===== src/rtl/instr_fetch.sv =====
// Instruction fetch unit: asks the PC for an address, reads instruction memory,
// and queues {instruction, address} pairs in a 2-entry buffer for decode.
module instr_fetch #(
  parameter int WORD    = 16,
  parameter int TIMEOUT = 15
) (
  input  logic            clk,
  input  logic            rst,
  input  logic            run,
  output logic            PC_fetch,
  input  logic [WORD-1:0] location,
  input  logic            flush,
  output logic            imem_req,
  output logic [WORD-1:0] imem_addr,
  input  logic            imem_ack,
  input  logic [WORD-1:0] imem_rdata,
  output logic [WORD-1:0] instr,
  output logic [WORD-1:0] instr_pc,
  output logic            instr_valid,
  input  logic            instr_ready,
  output logic            timeout_err
);

  typedef enum logic [2:0] {IDLE, PC_REQ, PC_LAT, MEM_REQ, STALL} state_t;

  localparam logic [3:0] WaitLast = 4'(TIMEOUT - 1);

  state_t          state_q, state_d;
  logic            pc_fetch_q, pc_fetch_d;
  logic            imem_req_q, imem_req_d;
  logic [WORD-1:0] addr_q, addr_d;
  logic            err_q, err_d;
  logic            drop_q, drop_d;
  logic [3:0]      wait_q, wait_d;

  logic [WORD-1:0] data_q [2];
  logic [WORD-1:0] data_d [2];
  logic [WORD-1:0] pcs_q  [2];
  logic [WORD-1:0] pcs_d  [2];
  logic            rd_ptr_q, rd_ptr_d;
  logic            wr_ptr_q, wr_ptr_d;
  logic [1:0]      count_q, count_d;

  logic            push, pop, full_if_push;

  // flush wins over a same-cycle pop, so a flushed head is never consumed
  assign pop          = (count_q != 2'd0) && instr_ready && !flush;
  assign full_if_push = pop ? (count_q == 2'd2) : (count_q == 2'd1);

  always_comb begin
    state_d = state_q;
    addr_d  = addr_q;
    err_d   = err_q;
    drop_d  = drop_q;
    wait_d  = wait_q;
    push    = 1'b0;
    case (state_q)
      IDLE:    if (run && !err_q) state_d = PC_REQ;
      PC_REQ:  state_d = flush ? PC_REQ : PC_LAT;
      PC_LAT: begin
        if (flush) begin
          state_d = PC_REQ;
        end else begin
          addr_d  = location;
          wait_d  = 4'd0;
          state_d = MEM_REQ;
        end
      end
      MEM_REQ: begin
        if (imem_ack) begin
          drop_d = 1'b0;
          if (drop_q || flush) begin
            state_d = PC_REQ;
          end else begin
            push = (count_q != 2'd2) || pop;
            if (!run)              state_d = IDLE;
            else if (full_if_push) state_d = STALL;
            else                   state_d = PC_REQ;
          end
        end else if (wait_q == WaitLast) begin
          err_d   = 1'b1;
          drop_d  = 1'b0;
          state_d = IDLE;
        end else begin
          wait_d = wait_q + 4'd1;
          if (flush) drop_d = 1'b1;
        end
      end
      STALL:   if (flush || pop) state_d = PC_REQ;
      default: state_d = IDLE;
    endcase
    pc_fetch_d = (state_d == PC_REQ);
    imem_req_d = (state_d == MEM_REQ);
  end

  always_comb begin
    data_d   = data_q;
    pcs_d    = pcs_q;
    rd_ptr_d = rd_ptr_q;
    wr_ptr_d = wr_ptr_q;
    count_d  = count_q;
    if (flush) begin
      rd_ptr_d = 1'b0;
      wr_ptr_d = 1'b0;
      count_d  = 2'd0;
    end else begin
      if (push) begin
        data_d[wr_ptr_q] = imem_rdata;
        pcs_d[wr_ptr_q]  = addr_q;
        wr_ptr_d         = ~wr_ptr_q;
      end
      if (pop) rd_ptr_d = ~rd_ptr_q;
      case ({push, pop})
        2'b10:   count_d = count_q + 2'd1;
        2'b01:   count_d = count_q - 2'd1;
        default: count_d = count_q;
      endcase
    end
  end

  always_ff @(posedge clk or posedge rst) begin
    if (rst) begin
      state_q    <= IDLE;
      pc_fetch_q <= 1'b0;
      imem_req_q <= 1'b0;
      addr_q     <= '0;
      err_q      <= 1'b0;
      drop_q     <= 1'b0;
      wait_q     <= 4'd0;
      rd_ptr_q   <= 1'b0;
      wr_ptr_q   <= 1'b0;
      count_q    <= 2'd0;
      for (int i = 0; i < 2; i++) begin
        data_q[i] <= '0;
        pcs_q[i]  <= '0;
      end
    end else begin
      state_q    <= state_d;
      pc_fetch_q <= pc_fetch_d;
      imem_req_q <= imem_req_d;
      addr_q     <= addr_d;
      err_q      <= err_d;
      drop_q     <= drop_d;
      wait_q     <= wait_d;
      rd_ptr_q   <= rd_ptr_d;
      wr_ptr_q   <= wr_ptr_d;
      count_q    <= count_d;
      data_q     <= data_d;
      pcs_q      <= pcs_d;
    end
  end

  assign PC_fetch    = pc_fetch_q;
  assign imem_req    = imem_req_q;
  assign imem_addr   = addr_q;
  assign timeout_err = err_q;
  assign instr       = data_q[rd_ptr_q];
  assign instr_pc    = pcs_q[rd_ptr_q];
  assign instr_valid = (count_q != 2'd0);

endmodule


===== config.mk =====
export PLATFORM = asap7
export DESIGN_NAME = instr_fetch
export DESIGN_NICKNAME = d
export VERILOG_FILES = /design/src/rtl/instr_fetch.sv
export SDC_FILE = /design/constraint.sdc
export NUM_CORES = 1
export LEC_CHECK = 0
export BUFFER_PORTS_ARGS = -buffer_cell BUFx3_ASAP7_75t_R
export CORE_MARGIN = 1
export CORE_UTILIZATION = 40
export CORNER = BC
export DETAILED_ROUTE_END_ITERATION = 10
export SYNTH_ARGS = -nofsm -noshare
export SYNTH_HDL_FRONTEND = slang
export SYNTH_SLANG_ARGS = --single-unit

===== constraint.sdc =====
# times in ps, capacitances in fF
create_clock -name clk -period 230 [get_ports clk]
set_input_delay 11.5 -clock clk [delete_from_list [all_inputs] [get_ports clk]]
set_output_delay 11.5 -clock clk [all_outputs]
set_load 10 [all_outputs]

# Word-level counts from Yosys, hierarchy flattened
# Index checks and enable logic that the tools add are counted.
# word_totals
reg_bits	95
latchBits	0
n_memories	0
mem_bits_ro	0
ramBits	0
out_inout_bits	52
word_cells	99
in_bits	38
# classes
n_eq_ne	15
muxes	37
multipliers	0
bitwise_logic	6
n_addsub	3
n_div	0
shifts	0
n_lt_le_gt_ge	3
n_reduce_logical	21
# op_table
cell	count
16-bit two-way mux	7
32-bit bitwise mux	2
3-bit two-way mux	7
16-bit demux with 1-bit select	1
3-bit one-hot mux with 5 select lines	1
4-bit two-way mux	3
1-bit two-way mux	11
3-bit by 2-bit == test with 1-bit output (second input constant)	3
2-bit inequality test (second input constant)	4
4-bit one-hot mux with 2 select lines	1
2-bit nonzero test	4
3-bit by 1-bit == test with 1-bit output (second input constant)	2
2-bit two-way mux	3
2-bit AND reduction	3
3-bit nonzero test	2
4-bit by 1-bit adder with 4-bit output (second input constant)	1
2-bit by 1-bit == test with 1-bit output (second input constant)	2
2-bit == test (second input constant)	2
4-bit == test (second input constant)	1
2-bit >= comparator (second input constant)	2
1-bit logical AND	4
1-bit NOT	4
1-bit NOT with 2-bit output	2
2-bit one-hot mux with 2 select lines	1
other kinds (9)	12

# Depth between registers and ports, before layout
# Gate-level depths: netlist of the first run.
# logic_depth
depth_word	10
mapped_depth	8
ltp_nobuf	5

# Least setup slack after synthesis of the first run
# No wires, ideal clock.
# synth_timing
kind	register -> register
start	register state_q[2]
end	register pcs_q[31] (netlist name)
slack_ps	26.6
n_path_buf	2
synth_period_minus_slack_ps	203.4
setup_time_ps	14.8
arrival_ps	188.6
t_required_ps	215.2
stages_incl_launch_ff	8
path_cell_list	DFFASRHQNx1 > INVx2 > OR4x1 > OR4x1 > BUFx4f > BUFx6f > NAND2x1 > OA21x2
# synth_via
elab_chain_len	3
# synth_rtl
element	line_no	source
start, declared	28	state_t state_q, state_d;
start signal, assigned	138	state_q <= state_d;
3-bit by 2-bit == test with 1-bit output	57	case (state_q)
1-bit two-way mux	57	
2-bit AND reduction (no line)	--	
end signal, assigned	149	pcs_q <= pcs_d;
end, declared	38	logic [WORD-1:0] pcs_q [2];
# Every way passes these cells.
# A chain may end at the register's enable or synchronous reset.

# Final worst setup path of the first run
# layout_timing
start	register state_q[2]
end	register data_q[8] (netlist name)
# layout_via
elab_chain_len	3
# layout_rtl
element	line_no	source
3-bit by 2-bit == test with 1-bit output	57	
1-bit two-way mux	57	
2-bit AND reduction (no line)	--	
end signal, assigned	148	data_q <= data_d;
end, declared	36	logic [WORD-1:0] data_q [2];
# Every way passes these cells.

==> flow_metrics.py, run 1 <==
metrics = {
    "timing": {
        "setup_viol": 0,
        "finalCritPeriodShare": 0.9932,
        "hold_viol_final": 0,
        "tightest_slew_ps": 91.08,
        "tns_ps": 0,
        "layout_setup_ws_ps": 1.568,
        "period_minus_slack_ps": 228.4,
        "relSlewSlack": 0.7154,
        "fin_worst_skew_ps": 2.882,
        "hold-worst-slack_ps": 3.239,
        "fmax_ghz": 4.378,
        "final_max_slew_viol_count": 0,
    },
    "worst_hold_path": {
        "hold_path.class": "primary input to flip-flop",
    },
    "setup_path": {
        "critPathMaxStageDelay_ps": 47,
        "worstPathMaxFanout": 35,
        "cp_slowest_cell": "DFFASRHQNx1",
        "crit_required_ps": 266,
        "crit_type": "flip-flop to flip-flop",
        "crit_path_end_kind": "flip-flop",
        "crit_buf_inv": 3,
        "arrival_ps": 265,
        "critPathTopFamily": "simple AND/OR/NAND/NOR gates",
        "start_kind": "flip-flop",
        "cp_cell_sequence": "INVx2, OR4x1, OR4x2, BUFx12f, NAND2x2, OA21x2, BUFx2",
    },
    "power": {
        "power.density_nw_per_um2": 32020,
        "vdd_ir_drop_max_mv": 5.856,
        "leakage_nw": 55.61,
    },
    "synthesis": {
        "yosysWarnings": 1,
        "ys_types": 26,
        "synth_cells": 474,
        "syn_avg_cell_area_um2": 0.1458,
        "yosysSeqAreaShare": 0.5210,
        "ys_ff_latch": 95,
        "synthesis.area_um2": 69.12,
    },
    "die": {
        "initial_utilization": 0.4081,
        "die_area_um2": 229.4,
        "die_x_um": 15.15,
        "core_um2": 169.4,
        "die_height_um": 15.15,
        "std_cell_rows": 48,
        "ios": 90,
    },
    "final_layout": {
        "mostFrequentLayoutCells": "OA21x2 (113), BUFx2 (110), NAND2x1 (102)",
        "fillers": 912,
        "drive_gt1_frac": 0.4896,
        "stdcell_area_um2": 92.63,
        "area_growth_pct": 34.00,
        "final_common_cell": "OA21x2",
        "antennaDiodeCount": 0,
        "finalNetCount": 803,
    },
    "clocking": {
        "cts_buffers": 9,
        "clkTransAtPathRegs_ps": 21,
        "numClockSinks": 95,
        "worstSkewPairLatency_ps": 48,
        "clk_path_buf_depth": 2,
        "cts.htree.levels": 3,
        "cts_root_buffer": "BUFx4",
        "cts_tree": "built",
    },
    "global_route": {
        "gr-total-overflow": 0,
        "grt_pass1_wl_um": 2246,
        "grt_max_degree": 42,
        "grt_pass1_vias": 4843,
        "grt_usage": 0.07526,
    },
    "routing": {
        "drtAntennaViolNets": 0,
        "firstDrtPassIters": 3,
        "wl_per_cell_um": 1.569,
        "wirelength_um": 1359,
        "drt_first_iter_violations": 126,
        "vias": 5096,
        "via_per_inst": 5.885,
        "post-route-drc-count": 0,
    },
    "outcome": {
        "status": "complete, no violations",
    },
    "placement": {
        "port_buffers": 89,
        "dpl.hpwl_um": 912.5,
        "pre_cts_ws_ps": 24.93,
        "place.gp.congestion": 0.5422,
        "place_area_um2": 82.64,
    },
    "job": {
        "max_cap_violations": 0,
    },
}
[final timing paths]
path,end,slack [ps],depth (start not counted),start
setup / recovery,data_q[8],2,7,state_q[2]
hold / removal,count_q[1],3,4,instr_ready
setup reg to reg,data_q[8],2,7,state_q[2]
hold reg to reg,timeout_err,41,1,timeout_err
max in group asynchronous,pcs_q[21],146,6,rst
min in group asynchronous,imem_addr[13],14,5,rst
[metrics by stage]
step             util  total power, mW  instances
3_3_place_gp   0.4879            2.543        740
3_5_place_dp   0.4879            2.555        740
6_report       0.5469            2.966        866
5_1_grt        0.5469            3.058        866
4_1_cts        0.5438            2.973        864
2_1_floorplan       -            2.222        568
[tightest hold or removal path: cells and delay by family]
| family | cells | cell delay [ps] |
|---|---|---|
| buffers and inverters | 1 | 13 |
| AND/OR/NAND/NOR | 3 | 40 |
[area by class of cell]
cell class / count / area, µm² / share of cell area
Timing Repair Buffer: 212 / 17.50 / 0.1889
Inverter: 65 / 2.887 / 0.03117
Clock buffer: 12 / 1.239 / 0.01338
Tap cell: 96 / 2.799 / 0.03022
Multi-Input combinational cell: 287 / 27.69 / 0.2989
Tie cell: 95 / 4.155 / 0.04486
Sequential cell: 95 / 36.01 / 0.3888
Clock inverter: 4 / 0.3499 / 0.003778
[per-layer routing]
metal	track usage	wire, µm	vias to the layer above
M7	0	0	-
M6	0	0	0
M5	0.02603	46	0
M4	0.02415	126	53
M3	0.1486	662	255
M2	0.1709	524	2789
M1	-	-	1999
[sequential cells by signal (all words and copies together), names as in the netlist]
name and flops:
rd_ptr_q 1, timeout_err 1, PC_fetch 1, wr_ptr_q 1, imem_addr 16, count_q 2, wait_q 4, state_q 3
drop_q 1, data_q 32, imem_req 1, pcs_q 32
[report_power, final]
group	leakage [nW]	internal, mW	switching, mW
clock	1.19	0.136	0.215
combinational	42.6	0.691	0.942
sequential	11.8	0.855	0.128
[Yosys cell counts, drive strengths merged]
| master | instances | area [µm²] |
|---|---|---|
| OA21 | 113 | 11.53 |
| NAND2 | 105 | 9.185 |
| DFFASRHQN | 95 | 36.01 |
| INV | 65 | 2.872 |
| BUF | 26 | 2.712 |
| OR2 | 17 | 1.487 |
| OR4 | 8 | 0.8165 |
| AND3 | 7 | 0.6124 |
| AND4 | 6 | 0.6124 |
| AO21 | 6 | 0.5249 |
| OR3 | 6 | 0.5249 |
| AND2 | 5 | 0.4374 |
| NOR2 | 3 | 0.2624 |
| OA211 | 3 | 0.3499 |
| OAI21 | 3 | 0.3499 |
| AND5 | 1 | 0.1166 |
| AO33 | 1 | 0.1458 |
| AOI221 | 1 | 0.2041 |
| TIEHI | 1 | 0.04374 |
| XNOR2 | 1 | 0.1604 |
| XOR2 | 1 | 0.1604 |
[cell families (layout without fill, tap and decap cells)]
group           Yosys count  after routing  share of synthesized area
compound gates          127            127                     0.1896
buf+inv                  91            293                    0.08078
simple gates            158            158                     0.2033
xor+xnor                  2              2                   0.004640
other cells               1             95                  0.0006328
flops                    95             95                     0.5210
[what timing repair did]
item | 4_1_cts | 5_1_grt
setup buffers | 0 | 2
hold buffers | 108 | 0
resized for setup | 0 | 6
endpoints found under the setup margin | 0 | 5
endpoints found under the hold margin | 81 | 0
Note: power is estimated with default switching activity, not from simulation.
==> run 2: changes to the inputs <==
--- a/config.mk
+++ b/config.mk
@@ -6,10 +6,13 @@
 export NUM_CORES = 1
 export LEC_CHECK = 0
 export BUFFER_PORTS_ARGS = -buffer_cell BUFx3_ASAP7_75t_R
+export CELL_PAD_IN_SITES_DETAIL_PLACEMENT = 0
+export CELL_PAD_IN_SITES_GLOBAL_PLACEMENT = 1
 export CORE_MARGIN = 1
 export CORE_UTILIZATION = 40
 export CORNER = BC
 export DETAILED_ROUTE_END_ITERATION = 10
+export PLACE_DENSITY_LB_ADDON = 0.1
 export SYNTH_ARGS = -nofsm -noshare
 export SYNTH_HDL_FRONTEND = slang
 export SYNTH_SLANG_ARGS = --single-unit
==> flow_metrics.py, run 2 (synthesis gave the netlist of run 1 again) <==
metrics = {
    "global_route": {
        "grt_max_degree": 49,
        "grt_pass1_wl_um": 2230,
        "grt_usage": 0.07520,
        "gr-total-overflow": 0,
        "grt_pass1_vias": 4974,
    },
    "clocking": {
        "cts_root_buffer": "BUFx4",
        "cts_tree": "built",
        "postCtsSetupRepairBufs": 0,
        "numClockSinks": 95,
        "worstSkewPairLatency_ps": 49,
        "cts_buffers": 9,
        "clk_path_buf_depth": 2,
        "clkTransAtPathRegs_ps": 20,
        "cts.htree.levels": 3,
    },
    "routing": {
        "drt_first_iter_violations": 96,
        "drt-m2-wl_um": 530,
        "post-route-drc-count": 0,
        "firstDrtPassIters": 4,
        "drtAntennaViolNets": 0,
        "wirelength_um": 1354,
        "vias": 5086,
        "dr_wl_m3_um": 670,
        "dr_wl_m4_um": 99,
        "via_per_inst": 5.887,
        "wl_per_cell_um": 1.567,
    },
    "timing": {
        "rsz0062_at_grt": "false",
        "fmax_ghz": 4.407,
        "final_max_slew_viol_count": 0,
        "setup_viol": 0,
        "finalCritPeriodShare": 0.9866,
        "tightest_slew_ps": 89.06,
        "fin_worst_skew_ps": 3.284,
        "tns_ps": 0,
        "hold_viol_final": 0,
        "period_minus_slack_ps": 226.9,
        "relSlewSlack": 0.7217,
    },
    "final_layout": {
        "drive_gt1_frac": 0.4844,
        "regArea_um2": 36.01,
        "antennaDiodeCount": 0,
        "mostFrequentLayoutCells": "OA21x2 (113), BUFx2 (108), NAND2x1 (105)",
        "fillers": 925,
        "finalNetCount": 802,
        "final_common_cell": "OA21x2",
        "area_growth_pct": 33.58,
        "multi_input_area_um2": 27.51,
    },
    "die": {
        "ios": 90,
        "core_um2": 169.4,
        "die_height_um": 15.15,
        "die_x_um": 15.15,
        "die_area_um2": 229.4,
        "std_cell_rows": 48,
        "initial_utilization": 0.4081,
    },
    "setup_path": {
        "start_kind": "flip-flop",
        "worstPathMaxFanout": 34,
        "critPathMaxStageDelay_ps": 47,
        "cp_cell_sequence": "INVx2, OR4x1, OR4x2, BUFx6f, NAND2x1, OA21x2, BUFx2",
        "crit_required_ps": 266,
        "crit_path_end_kind": "flip-flop",
        "arrival_ps": 263,
        "cp_slowest_cell": "DFFASRHQNx1",
        "ff2ff_setup_slack_ps": 3,
        "crit_type": "flip-flop to flip-flop",
    },
    "job": {
        "max_cap_violations": 0,
    },
    "power": {
        "power_mw": 2.992,
        "leakage_nw": 55.04,
        "seqPwrFrac": 0.328,
        "power.switching_mw": 1.267,
        "power.density_nw_per_um2": 32400,
        "vdd_ir_drop_max_mv": 5.653,
        "clockPowerShare": 0.127,
        "swShare": 0.4234,
        "internal-power_mw": 1.725,
        "combPwrFrac": 0.545,
    },
    "placement": {
        "dpl.hpwl_um": 924.3,
        "place.gp.congestion": 0.5460,
        "port_buffers": 89,
    },
    "outcome": {
        "status": "complete, no violations",
    },
    "worst_hold_path": {
        "hold_path.class": "primary input to async pin",
    },
}
==> run 2: through the flow <==
step / hold slack [ps] / setup slack, ps / util / std cells / cell area (µm²)
5_1_grt: 1.891 / 0.2276 / 0.5452 / 864 / 92.34
3_5_place_dp: 25.50 / 24.58 / 0.4886 / 742 / 82.76
3_3_place_gp: 25.51 / 26.58 / 0.4886 / 742 / 82.76
6_report: 3.643 / 3.074 / 0.5452 / 864 / 92.34
4_1_cts: 3.103 / 9.044 / 0.5452 / 864 / 92.34
2_1_floorplan: 16.38 / 26.59 / - / 568 / 73.24
==> run 2: layer usage <==
| metal | up-vias | GRT usage | share of wire |
|---|---|---|---|
| M5 | 0 | 0.02998 | 0.040 |
| M2 | 2810 | 0.1603 | 0.39 |
| M4 | 57 | 0.02191 | 0.073 |
| M3 | 223 | 0.1559 | 0.49 |
| M1 | 1996 | - | - |
| M6 | 0 | 0 | 0 |
| M7 | - | 0 | 0 |
==> run 2: final timing paths <==
kind	startpoint	end	cells past startpoint
setup / recovery	state_q[2]	data_q[19]	7
hold / removal	rst	imem_addr[13]	5
setup reg to reg	state_q[2]	data_q[19]	7
hold reg to reg	timeout_err	timeout_err	1
max in group asynchronous	rst	imem_addr[6]	5
min in group clk	flush	drop_q	4
==> run 2: cell type report <==
| type | count | area share |
|---|---|---|
| Multi-Input combinational cell | 287 | 0.2980 |
| Inverter | 65 | 0.03126 |
| Tie cell | 95 | 0.04500 |
| Clock inverter | 2 | 0.001579 |
| Sequential cell | 95 | 0.3900 |
| Timing Repair Buffer | 211 | 0.1862 |
| Clock buffer | 13 | 0.01769 |
| Tap cell | 96 | 0.03032 |
==> run 2: worst max-delay path, delay by kind of cell, from the launching register on <==
kind / cells / cell delay [ps]
flip-flops: 1 / 47
AND/OR/NAND/NOR: 3 / 88
AO/OA/AOI/OAI: 1 / 17
buffers and inverters: 3 / 46
==> run 2: repair_timing <==
| item | CTS | global route |
|---|---|---|
| gates resized for setup | 0 | 0 |
| endpoints found under the hold margin | 76 | 0 |
| hold buffers | 107 | 0 |
==> run 2: power groups by stage <==
stage | registers (mW) | clock network, mW | logic, mW
floorplan | 0.998 | 0 | 1.22
global placement | 0.998 | 0 | 1.55
detailed placement | 1.00 | 0 | 1.56
CTS | 0.983 | 0.388 | 1.64
global route | 0.993 | 0.403 | 1.69
finish | 0.982 | 0.380 | 1.63
